### src/rtl/surf_dna_seq.sv
// rtl/surf_dna_seq.sv - DNA_PORTE2 read sequencer presenting the device ID as an atomic parallel register
// Optional DNA_SEQ_VERIFY_EN: every read runs two passes and flags any bit disagreement on mismatch_o.
module surf_dna_seq #(
  parameter int DNA_BITS   = 96,
  parameter int SHIFT_DIV  = 0,
  parameter bit AUTO_START = 1'b1
) (
  input  logic                wb_clk_i,
  input  logic                wb_rst_n_i,
  input  logic                start_i,
  output logic                busy_o,
  output logic                valid_o,
  output logic [DNA_BITS-1:0] dna_o,
  output logic                mismatch_o,
  output logic                dna_read_o,
  output logic                dna_shift_o,
  input  logic                dna_dat_i
);

  localparam int KW = (DNA_BITS > 1) ? $clog2(DNA_BITS) : 1;
  localparam logic [KW-1:0] K_LAST   = KW'(DNA_BITS - 1);
  localparam logic [3:0]    DIV_LAST = 4'(SHIFT_DIV);

  typedef enum logic [2:0] {
    S_IDLE,
    S_LOAD,
    S_WAIT,
    S_SHIFT,
    S_DONE
  } state_t;

  state_t              state_q, state_d;
  logic [KW-1:0]       k_q, k_d;
  logic [3:0]          div_q, div_d;
  logic [DNA_BITS-1:0] shadow_q, shadow_d;
  logic [DNA_BITS-1:0] dna_q, dna_d;
  logic                valid_q, valid_d;
  logic                auto_q;
  logic                capture;
  logic                last_bit;

`ifdef DNA_SEQ_VERIFY_EN
  logic pass_q, pass_d;
  logic mis_acc_q, mis_acc_d;
  logic mis_q, mis_d;
  logic bit_diff;
`endif

  assign capture  = (div_q == DIV_LAST);
  assign last_bit = (k_q == K_LAST);

  always_comb begin
    state_d     = state_q;
    k_d         = k_q;
    div_d       = div_q;
    shadow_d    = shadow_q;
    dna_d       = dna_q;
    valid_d     = valid_q;
    busy_o      = 1'b0;
    dna_read_o  = 1'b0;
    dna_shift_o = 1'b0;
`ifdef DNA_SEQ_VERIFY_EN
    pass_d      = pass_q;
    mis_acc_d   = mis_acc_q;
    mis_d       = mis_q;
    bit_diff    = 1'b0;
`endif

    case (state_q)
      S_IDLE, S_DONE: begin
        // dna_o is left alone here so readers never see a partially captured ID
        if (start_i || auto_q) begin
          state_d = S_LOAD;
          valid_d = 1'b0;
`ifdef DNA_SEQ_VERIFY_EN
          pass_d    = 1'b0;
          mis_acc_d = 1'b0;
`endif
        end
      end
      S_LOAD: begin
        busy_o     = 1'b1;
        dna_read_o = 1'b1;
        state_d    = S_WAIT;
      end
      S_WAIT: begin
        busy_o  = 1'b1;
        k_d     = '0;
        div_d   = '0;
        state_d = S_SHIFT;
      end
      S_SHIFT: begin
        busy_o = 1'b1;
        if (!capture) begin
          div_d = div_q + 4'd1;
        end else begin
          div_d = '0;
`ifdef DNA_SEQ_VERIFY_EN
          if (pass_q) begin
            bit_diff = (dna_dat_i != shadow_q[k_q]);
          end else begin
            shadow_d[k_q] = dna_dat_i;
          end
          mis_acc_d = mis_acc_q | bit_diff;
`else
          shadow_d[k_q] = dna_dat_i;
`endif
          // The primitive already presents the final bit, so it is never shifted past
          if (!last_bit) begin
            dna_shift_o = 1'b1;
            k_d         = k_q + 1'b1;
          end
`ifdef DNA_SEQ_VERIFY_EN
          else if (!pass_q) begin
            pass_d  = 1'b1;
            state_d = S_LOAD;
          end else begin
            state_d   = S_DONE;
            valid_d   = 1'b1;
            dna_d     = shadow_q;
            mis_d     = mis_acc_q | bit_diff;
            pass_d    = 1'b0;
            mis_acc_d = 1'b0;
          end
`else
          else begin
            state_d = S_DONE;
            valid_d = 1'b1;
            dna_d   = shadow_d;
          end
`endif
        end
      end
      default: state_d = S_IDLE;
    endcase
  end

  always_ff @(posedge wb_clk_i or negedge wb_rst_n_i) begin
    if (!wb_rst_n_i) begin
      state_q   <= S_IDLE;
      k_q       <= '0;
      div_q     <= '0;
      shadow_q  <= '0;
      dna_q     <= '0;
      valid_q   <= 1'b0;
      auto_q    <= AUTO_START;
`ifdef DNA_SEQ_VERIFY_EN
      pass_q    <= 1'b0;
      mis_acc_q <= 1'b0;
      mis_q     <= 1'b0;
`endif
    end else begin
      state_q   <= state_d;
      k_q       <= k_d;
      div_q     <= div_d;
      shadow_q  <= shadow_d;
      dna_q     <= dna_d;
      valid_q   <= valid_d;
      auto_q    <= 1'b0;
`ifdef DNA_SEQ_VERIFY_EN
      pass_q    <= pass_d;
      mis_acc_q <= mis_acc_d;
      mis_q     <= mis_d;
`endif
    end
  end

  assign valid_o = valid_q;
  assign dna_o   = dna_q;
`ifdef DNA_SEQ_VERIFY_EN
  assign mismatch_o = mis_q;
`else
  assign mismatch_o = 1'b0;
`endif

endmodule

### config.mk
export PLATFORM = ihp-sg13g2
export DESIGN_NAME = surf_dna_seq
export DESIGN_NICKNAME = d
export VERILOG_FILES = /design/src/rtl/surf_dna_seq.sv
export SDC_FILE = /design/constraint.sdc
export NUM_CORES = 1
export LEC_CHECK = 0
export ABC_CLOCK_PERIOD_IN_PS = 1580
export BUFFER_PORTS_ARGS = -buffer_cell sg13g2_buf_2
export CORE_MARGIN = 20
export CORE_UTILIZATION = 50
export CTS_CLUSTER_DIAMETER = 60
export CTS_CLUSTER_SIZE = 5
export DETAILED_ROUTE_END_ITERATION = 16
export MAX_ROUTING_LAYER = Metal4
export PLACE_DENSITY = 0.8
export SLEW_MARGIN = 20
export SYNTH_ARGS = -nofsm -noshare
export SYNTH_HDL_FRONTEND = slang
export SYNTH_SLANG_ARGS = --single-unit
### constraint.sdc
create_clock -name wb_clk_i -period 1.58 [get_ports wb_clk_i]
set_input_delay 0.079 -clock wb_clk_i [delete_from_list [all_inputs] [get_ports wb_clk_i]]
set_output_delay 0.079 -clock wb_clk_i [all_outputs]
set_load 0.02 [all_outputs]
==> results of run 1 <==
## Yosys cell counts (all sizes together)
master	count
a22oi	4
tielo	1
nand3b	4
nor2	24
dfrbpq	207
nand4	13
a21o	4
nor4	29
tiehi	1
mux2	285
inv	4
and3	1
a21oi	7
or4	2
or2	6
nand3	15
and2	3
or3	1
nand2	104
nand2b	11
o21ai	11
nor2b	7
nor3	55
buf	97
## layout by cell type (no fill, tap or decap), types with 12 or more instances in the layout
| master | n |
|---|---|
| mux2_1 | 285 |
| nand2_1 | 84 |
| dfrbpq_1 | 207 |
| buf_2 | 129 |
| buf_1 | 141 |
| nor3_1 | 49 |
| nand4_1 | 13 |
| nor4_1 | 25 |
| buf_8 | 12 |
| nand2_2 | 20 |
| nand3_1 | 15 |
| buf_16 | 48 |
| nor2_1 | 13 |
## worst min-delay path by stage
stage                     from            to  cells past startpoint
floorplan           wb_rst_n_i        auto_q                      0
global placement       valid_o       valid_o                      1
detailed placement     valid_o       valid_o                      1
CTS                  dna_dat_i  shadow_q[71]                      3
global route         dna_dat_i  shadow_q[39]                      3
finish               dna_dat_i  shadow_q[39]                      3
## registers in the layout, summed over array words and instances (netlist names)
name,cells
k_q,7
valid_o,1
dna_o,96
auto_q,1
shadow_q,95
div_q,4
state_q,3
## stage by stage
step                      worst slack (ns)  std cells  hold WS, ns
after floorplan                      0.314        896        0.176
after CTS                           0.0417       1142        0.134
after global placement               0.101       1079        0.302
final                               0.0893       1142        0.164
after global routing               0.00879       1142        0.139
after detailed placement            0.0547       1079        0.309
## where the power goes
group / internal, W / switching (W)
sequential: 0.00711 / 0.0000433
combinational: 0.000141 / 0.000168
clock: 0.00481 / 0.00192
total: 0.0121 / 0.00213
## cells by family (layout without fill, tap and decap cells)
kind of cell | count (synthesis) | in the layout | share of synthesized area, %
AO/OA/AOI/OAI | 26 | 26 | 1.33
other | 2 | 2 | 0.0750
flip-flops | 207 | 207 | 52.4
multiplexers | 285 | 285 | 26.7
AND/OR/NAND/NOR | 275 | 275 | 13.3
buffers and inverters | 101 | 347 | 6.15
## layout make-up
type	count	area share, %
sequential	207	44.1
clock buffer	57	10.4
tie	2	0.0631
inverter	4	0.0947
clock inverter	5	0.142
timing repair buffer	281	10.4
multi-input combinational	586	34.8
## metal layers
metal,up-vias,track usage (%)
Metal5,-,-
Metal4,0,0.188
Metal3,248,14.3
Metal2,3591,21.7
Metal1,3801,-
## repair_timing
item,CTS,global route
hold buffers,1,0
gates resized for setup,0,2
setup endpoints to repair,0,11
hold endpoints to repair,1,0
## tightest hold or removal path: cells and delay by family
family	cells	cell delay [ns]
buffers and inverters	2	0.23
multiplexers	1	0.13
==> flow_summary.json, run 1 <==
{
  "top_layer_used": "Metal4",
  "seq_area_um2": 10100,
  "tightest_slew_ns": 0.356,
  "yosysWarnings": 1,
  "io_pins": 105,
  "critPathBufInv": 3,
  "routedWlPerCell_um": 33.3,
  "status": "finished, final reports clean",
  "nWellTaps": 0,
  "yosys-top-cells-area": "dfrbpq_1 52%, mux2_1 27%, nand2_1 3.1%",
  "total_leakage_power_nw": 1120,
  "first_global_vias": 7825,
  "drtIter0Drc": 410,
  "timing.rr.start": "k_q[0]",
  "rsz0062_at_grt": "false",
  "final_area_um2": 23000,
  "hpwl_mm": 28.1,
  "cts_tree": "done",
  "yosysTopAreaCell": "dfrbpq_1",
  "worstSetupPathType": "reg -> reg",
  "area_delta_synth_final_pct": 18.8,
  "first_pass_iters": 4,
  "finalCritPeriodShare_pct": 94.3,
  "antenna_found_initial": 0,
  "core_um2": 37800,
  "hold_violations": 0,
  "clockBufferDepth": 3,
  "postRouteAntennaNets": 0,
  "fp.dieW_um": 237,
  "metal2Wirelength_mm": 19.3,
  "avgViaCountPerCell": 6.69,
  "maxCapViolations": 0,
  "worstPathArrival_ns": 1.68,
  "die_y_um": 237,
  "clkSinkCount": 207,
  "cts_buffers": 52,
  "setup_violations": 0,
  "ys_types": 34,
  "dr_wl_metal4_mm": 1.55,
  "grt_max_degree": 9,
  "startpoint": "k_q[0]",
  "gp_congestion": 0.624,
  "hold_path.class": "in -> reg",
  "crit_path_frequent_cell": "buf_1",
  "cts-root-buf": "buf_8",
  "fin_skew_ns": 0.00754,
  "fin_crit_ns": 1.49,
  "drive_gt1_share_pct": 21.3,
  "clock_latency_ns": 0.31,
  "wl_metal3_mm": 17.2,
  "r2r_slack_ns": 0.09,
  "post-cts-setup-buffers": 0,
  "grt_pass1_wl_mm": 56.9,
  "n_antenna_cell": 0,
  "route.detailed.drc": 0,
  "synth-seq-cells": 207,
  "cp-end-kind": "flip-flop",
  "p_total_w": 0.0142,
  "clock.fmax_mhz": 671,
  "relSlewSlack_pct": 85.8,
  "portBuffers": 103,
  "postSynthCellCount": 896,
  "path_clk_slew_ns": 0.02,
  "endpoint": "shadow_q[83]",
  "syn-cell-area_um2": 19400,
  "cp_max_fo": 8,
  "yosysSeqAreaShare_pct": 52.4,
  "utilization_pct": 60.8,
  "syn-num-nets": 900,
  "die_area_um2": 56100,
  "nFillCells": 1765,
  "critPathLaunchType": "flip-flop",
  "initial_utilization_pct": 51.1,
  "nets": 1138,
  "drv_fanout": 0,
  "r2r_end": "shadow_q[83]",
  "power.density_nw_per_um2": 617,
  "post_dp_cell_area_um2": 20500,
  "track_usage_pct": 12.3,
  "avgSynthCellArea_um2": 21.6,
  "via_count": 7640,
  "slowest_delay_ns": 0.24,
  "drv_slew": 0,
  "rr_worst_depth": 7,
  "htreeDepth": 3,
  "synthDominantCellAreaShare_pct": 52.4,
  "crit_chain": "buf_1 -> nand3b_1 -> buf_1 -> nor3_2 -> buf_2 -> nand2_1 -> mux2_1",
  "critPathSlowestCell": "buf_1",
  "multiInputGateArea_um2": 8010,
  "overflow": 0,
  "num_rows": 51,
  "worstSetupPathDepth": 7,
  "routed_wl_mm": 38.0,
  "tns_ns": 0,
  "critical_path_required_ns": 1.77,
  "vdd_drop_max_mv": 14.0,
  "critical-path-top-delay-family": "buffers and inverters"
}
No activity file was read; power rests on OpenSTA's default activity.
==> run 2: changes to the inputs <==
--- a/config.mk
+++ b/config.mk
@@ -7,5 +7,4 @@
 export LEC_CHECK = 0
 export ABC_CLOCK_PERIOD_IN_PS = 1580
-export BUFFER_PORTS_ARGS = -buffer_cell sg13g2_buf_2
 export CORE_MARGIN = 20
 export CORE_UTILIZATION = 50
@@ -13,6 +12,7 @@
 export CTS_CLUSTER_SIZE = 5
 export DETAILED_ROUTE_END_ITERATION = 16
+export DONT_BUFFER_PORTS = 1
 export MAX_ROUTING_LAYER = Metal4
-export PLACE_DENSITY = 0.8
+export PLACE_DENSITY = 0.77
 export SLEW_MARGIN = 20
 export SYNTH_ARGS = -nofsm -noshare
==> constraint.sdc (replaced) <==
create_clock -name wb_clk_i -period 1.58 [get_ports wb_clk_i]
set_input_delay 0.316 -clock wb_clk_i [delete_from_list [all_inputs] [get_ports wb_clk_i]]
set_output_delay 0.316 -clock wb_clk_i [all_outputs]
set_load 0.02 [all_outputs]
==> run 2 against run 1 <==
Against the previous run:
- first-iteration DRC count decreased by 1.2%
- global-route usage decreased by 0.67 points
- register-to-register slack got worse by 0.02 ns
- fmax decreased by 1.6%
- worst hold slack got worse by 0.023 ns
- flip-flop and latch count unchanged
- largest power group unchanged
==> flow_summary.json, run 2 (same netlist as run 1, synthesis figures left out) <==
{
  "path_clk_slew_ns": 0.02,
  "dr_wl_metal4_mm": 1.33,
  "routed_wl_mm": 35.8,
  "core_um2": 37800,
  "fp.dieW_um": 237,
  "crit_chain": "buf_1 -> buf_2 -> buf_1 -> nor4_1 -> mux2_1 -> mux2_1",
  "drive_gt1_share_pct": 14.6,
  "clkSinkCount": 207,
  "track_usage_pct": 11.6,
  "startpoint": "k_q[2]",
  "cp-end-kind": "flip-flop",
  "busiest_layer": "Metal2",
  "io_pins": 105,
  "post_dp_cell_area_um2": 19100,
  "critical-path-top-delay-family": "buffers and inverters",
  "fin_skew_ns": 0.00949,
  "n_antenna_cell": 0,
  "avgViaCountPerCell": 7.12,
  "drv_slew": 0,
  "metal2_usage_pct": 20.0,
  "total_leakage_power_nw": 1200,
  "gp_congestion": 0.610,
  "critPathSlowestCell": "nor4_1",
  "relSlewSlack_pct": 86.4,
  "tns_ns": 0,
  "hold_violations": 0,
  "metal2Wirelength_mm": 17.9,
  "rsz0062_at_grt": "false",
  "antenna_found_initial": 0,
  "grt_util_metal4_pct": 0.313,
  "placedCellCount": 898,
  "routedWlPerCell_um": 37.3,
  "maxCapViolations": 0,
  "setup_violations": 0,
  "power.density_nw_per_um2": 649,
  "final_cell_mix": "285 x mux2_1, 207 x dfrbpq_1, 83 x nand2_1, 66 x buf_1, 49 x nor3_1",
  "r2r_slack_ns": 0.07,
  "cts-root-buf": "buf_8",
  "slowest_delay_ns": 0.32,
  "cts_buffers": 51,
  "critPathBufInv": 3,
  "wl_metal3_mm": 16.6,
  "fin_crit_ns": 1.51,
  "nets": 957,
  "portBuffers": 0,
  "vdd_drop_max_mv": 9.68,
  "drtIter0Drc": 405,
  "layout_commonest_cell": "mux2_1",
  "initial_utilization_pct": 51.1,
  "cts_tree": "done",
  "cp_max_fo": 8,
  "first_pass_iters": 4,
  "clock_latency_ns": 0.31,
  "holdWs_ns": 0.141,
  "critPathLaunchType": "flip-flop",
  "die_y_um": 237,
  "p_total_w": 0.0140,
  "tightest_slew_ns": 0.342,
  "nWellTaps": 0,
  "grt_pass1_wl_mm": 53.6,
  "hpwl_mm": 24.3,
  "status": "finished, final reports clean",
  "overflow": 0,
  "route.detailed.drc": 0,
  "via_count": 6825,
  "clockBufferDepth": 3,
  "largest_register_ffs": 96,
  "grtUsagemetal3_pct": 13.8,
  "critical_path_required_ns": 1.77,
  "area_delta_synth_final_pct": 11.4,
  "die_area_um2": 56100,
  "r2r_end": "dna_o[73]",
  "worstSetupPathDepth": 6,
  "worstPathArrival_ns": 1.70,
  "stdcell_count": 959,
  "grt_max_degree": 208,
  "final_area_um2": 21600,
  "timing.rr.start": "k_q[2]",
  "worstSetupPathType": "reg -> reg",
  "rr_worst_depth": 6,
  "drv_fanout": 0,
  "endpoint": "dna_o[73]",
  "postRouteAntennaNets": 0,
  "hold_path.class": "in -> async",
  "finalCritPeriodShare_pct": 95.9,
  "clock.fmax_mhz": 660,
  "first_global_vias": 7169,
  "htreeDepth": 3,
  "num_rows": 51
}
==> run 2: cell types whose count changed in the layout (fill, tap and decap cells not counted), sizes merged <==
cell,change
inv,-3
buf,-179
dlygate4sd3,-1
==> run 2: power breakdown <==
part           switching (W)  total, W  internal, W
Combinational      0.0000462  0.000152     0.000105
Sequential         0.0000418   0.00716      0.00711
Clock                0.00189   0.00669      0.00480
Total                0.00198    0.0140       0.0120
==> run 2: stage by stage <==
| stage | utilization (%) | worst slack (ns) |
|---|---|---|
| after detailed placement | 50.5 | 0.0982 |
| after floorplan | - | 0.314 |
| after CTS | 56.9 | 0.0435 |
| final | 57.0 | 0.0652 |
| after global routing | 57.0 | 0.0172 |
| after global placement | 50.5 | 0.131 |
==> run 2: worst min path at each step <==
| stage | startpoint | to | slack [ns] | cells past startpoint |
|---|---|---|---|---|
| detailed placement | shadow_q[51] | shadow_q[51] | 0.31 | 1 |
| CTS | start_i | state_q[2] | 0.16 | 3 |
| finish | wb_rst_n_i | dna_o[2] | 0.14 | 0 |
| global placement | shadow_q[42] | shadow_q[42] | 0.31 | 1 |
| floorplan | shadow_q[10] | shadow_q[10] | 0.30 | 1 |
| global route | start_i | state_q[2] | 0.18 | 3 |
==> run 2: layout make-up <==
type                            count  area [um2]
Inverter                            4        21.8
Multi-Input combinational cell    586        8030
Timing Repair Buffer              101         958
Fill cell                        1819       16300
Tie cell                            2        14.5
Clock buffer                       57        2390
Sequential cell                   207       10100
Clock inverter                      2        12.7
==> run 2: timing repair <==
item / CTS / global route
resized for setup: 0 / 5
endpoints found under the setup margin: 0 / 6
hold buffers: 0 / 0
setup buffers: 0 / 2
==> run 2: worst reg2reg max path: stages, from the launching register on <==
cell      delay, ns
dfrbpq_1       0.22
buf_1          0.15
buf_2          0.15
buf_1          0.19
nor4_1         0.32
mux2_1         0.23
mux2_1         0.12
==> run 2: routing by layer <==
layer   up-vias  share of wire [%]
Metal5        -                  0
Metal4        0                3.7
Metal3      148                 46
Metal2     3242                 50
Metal1     3435                  -
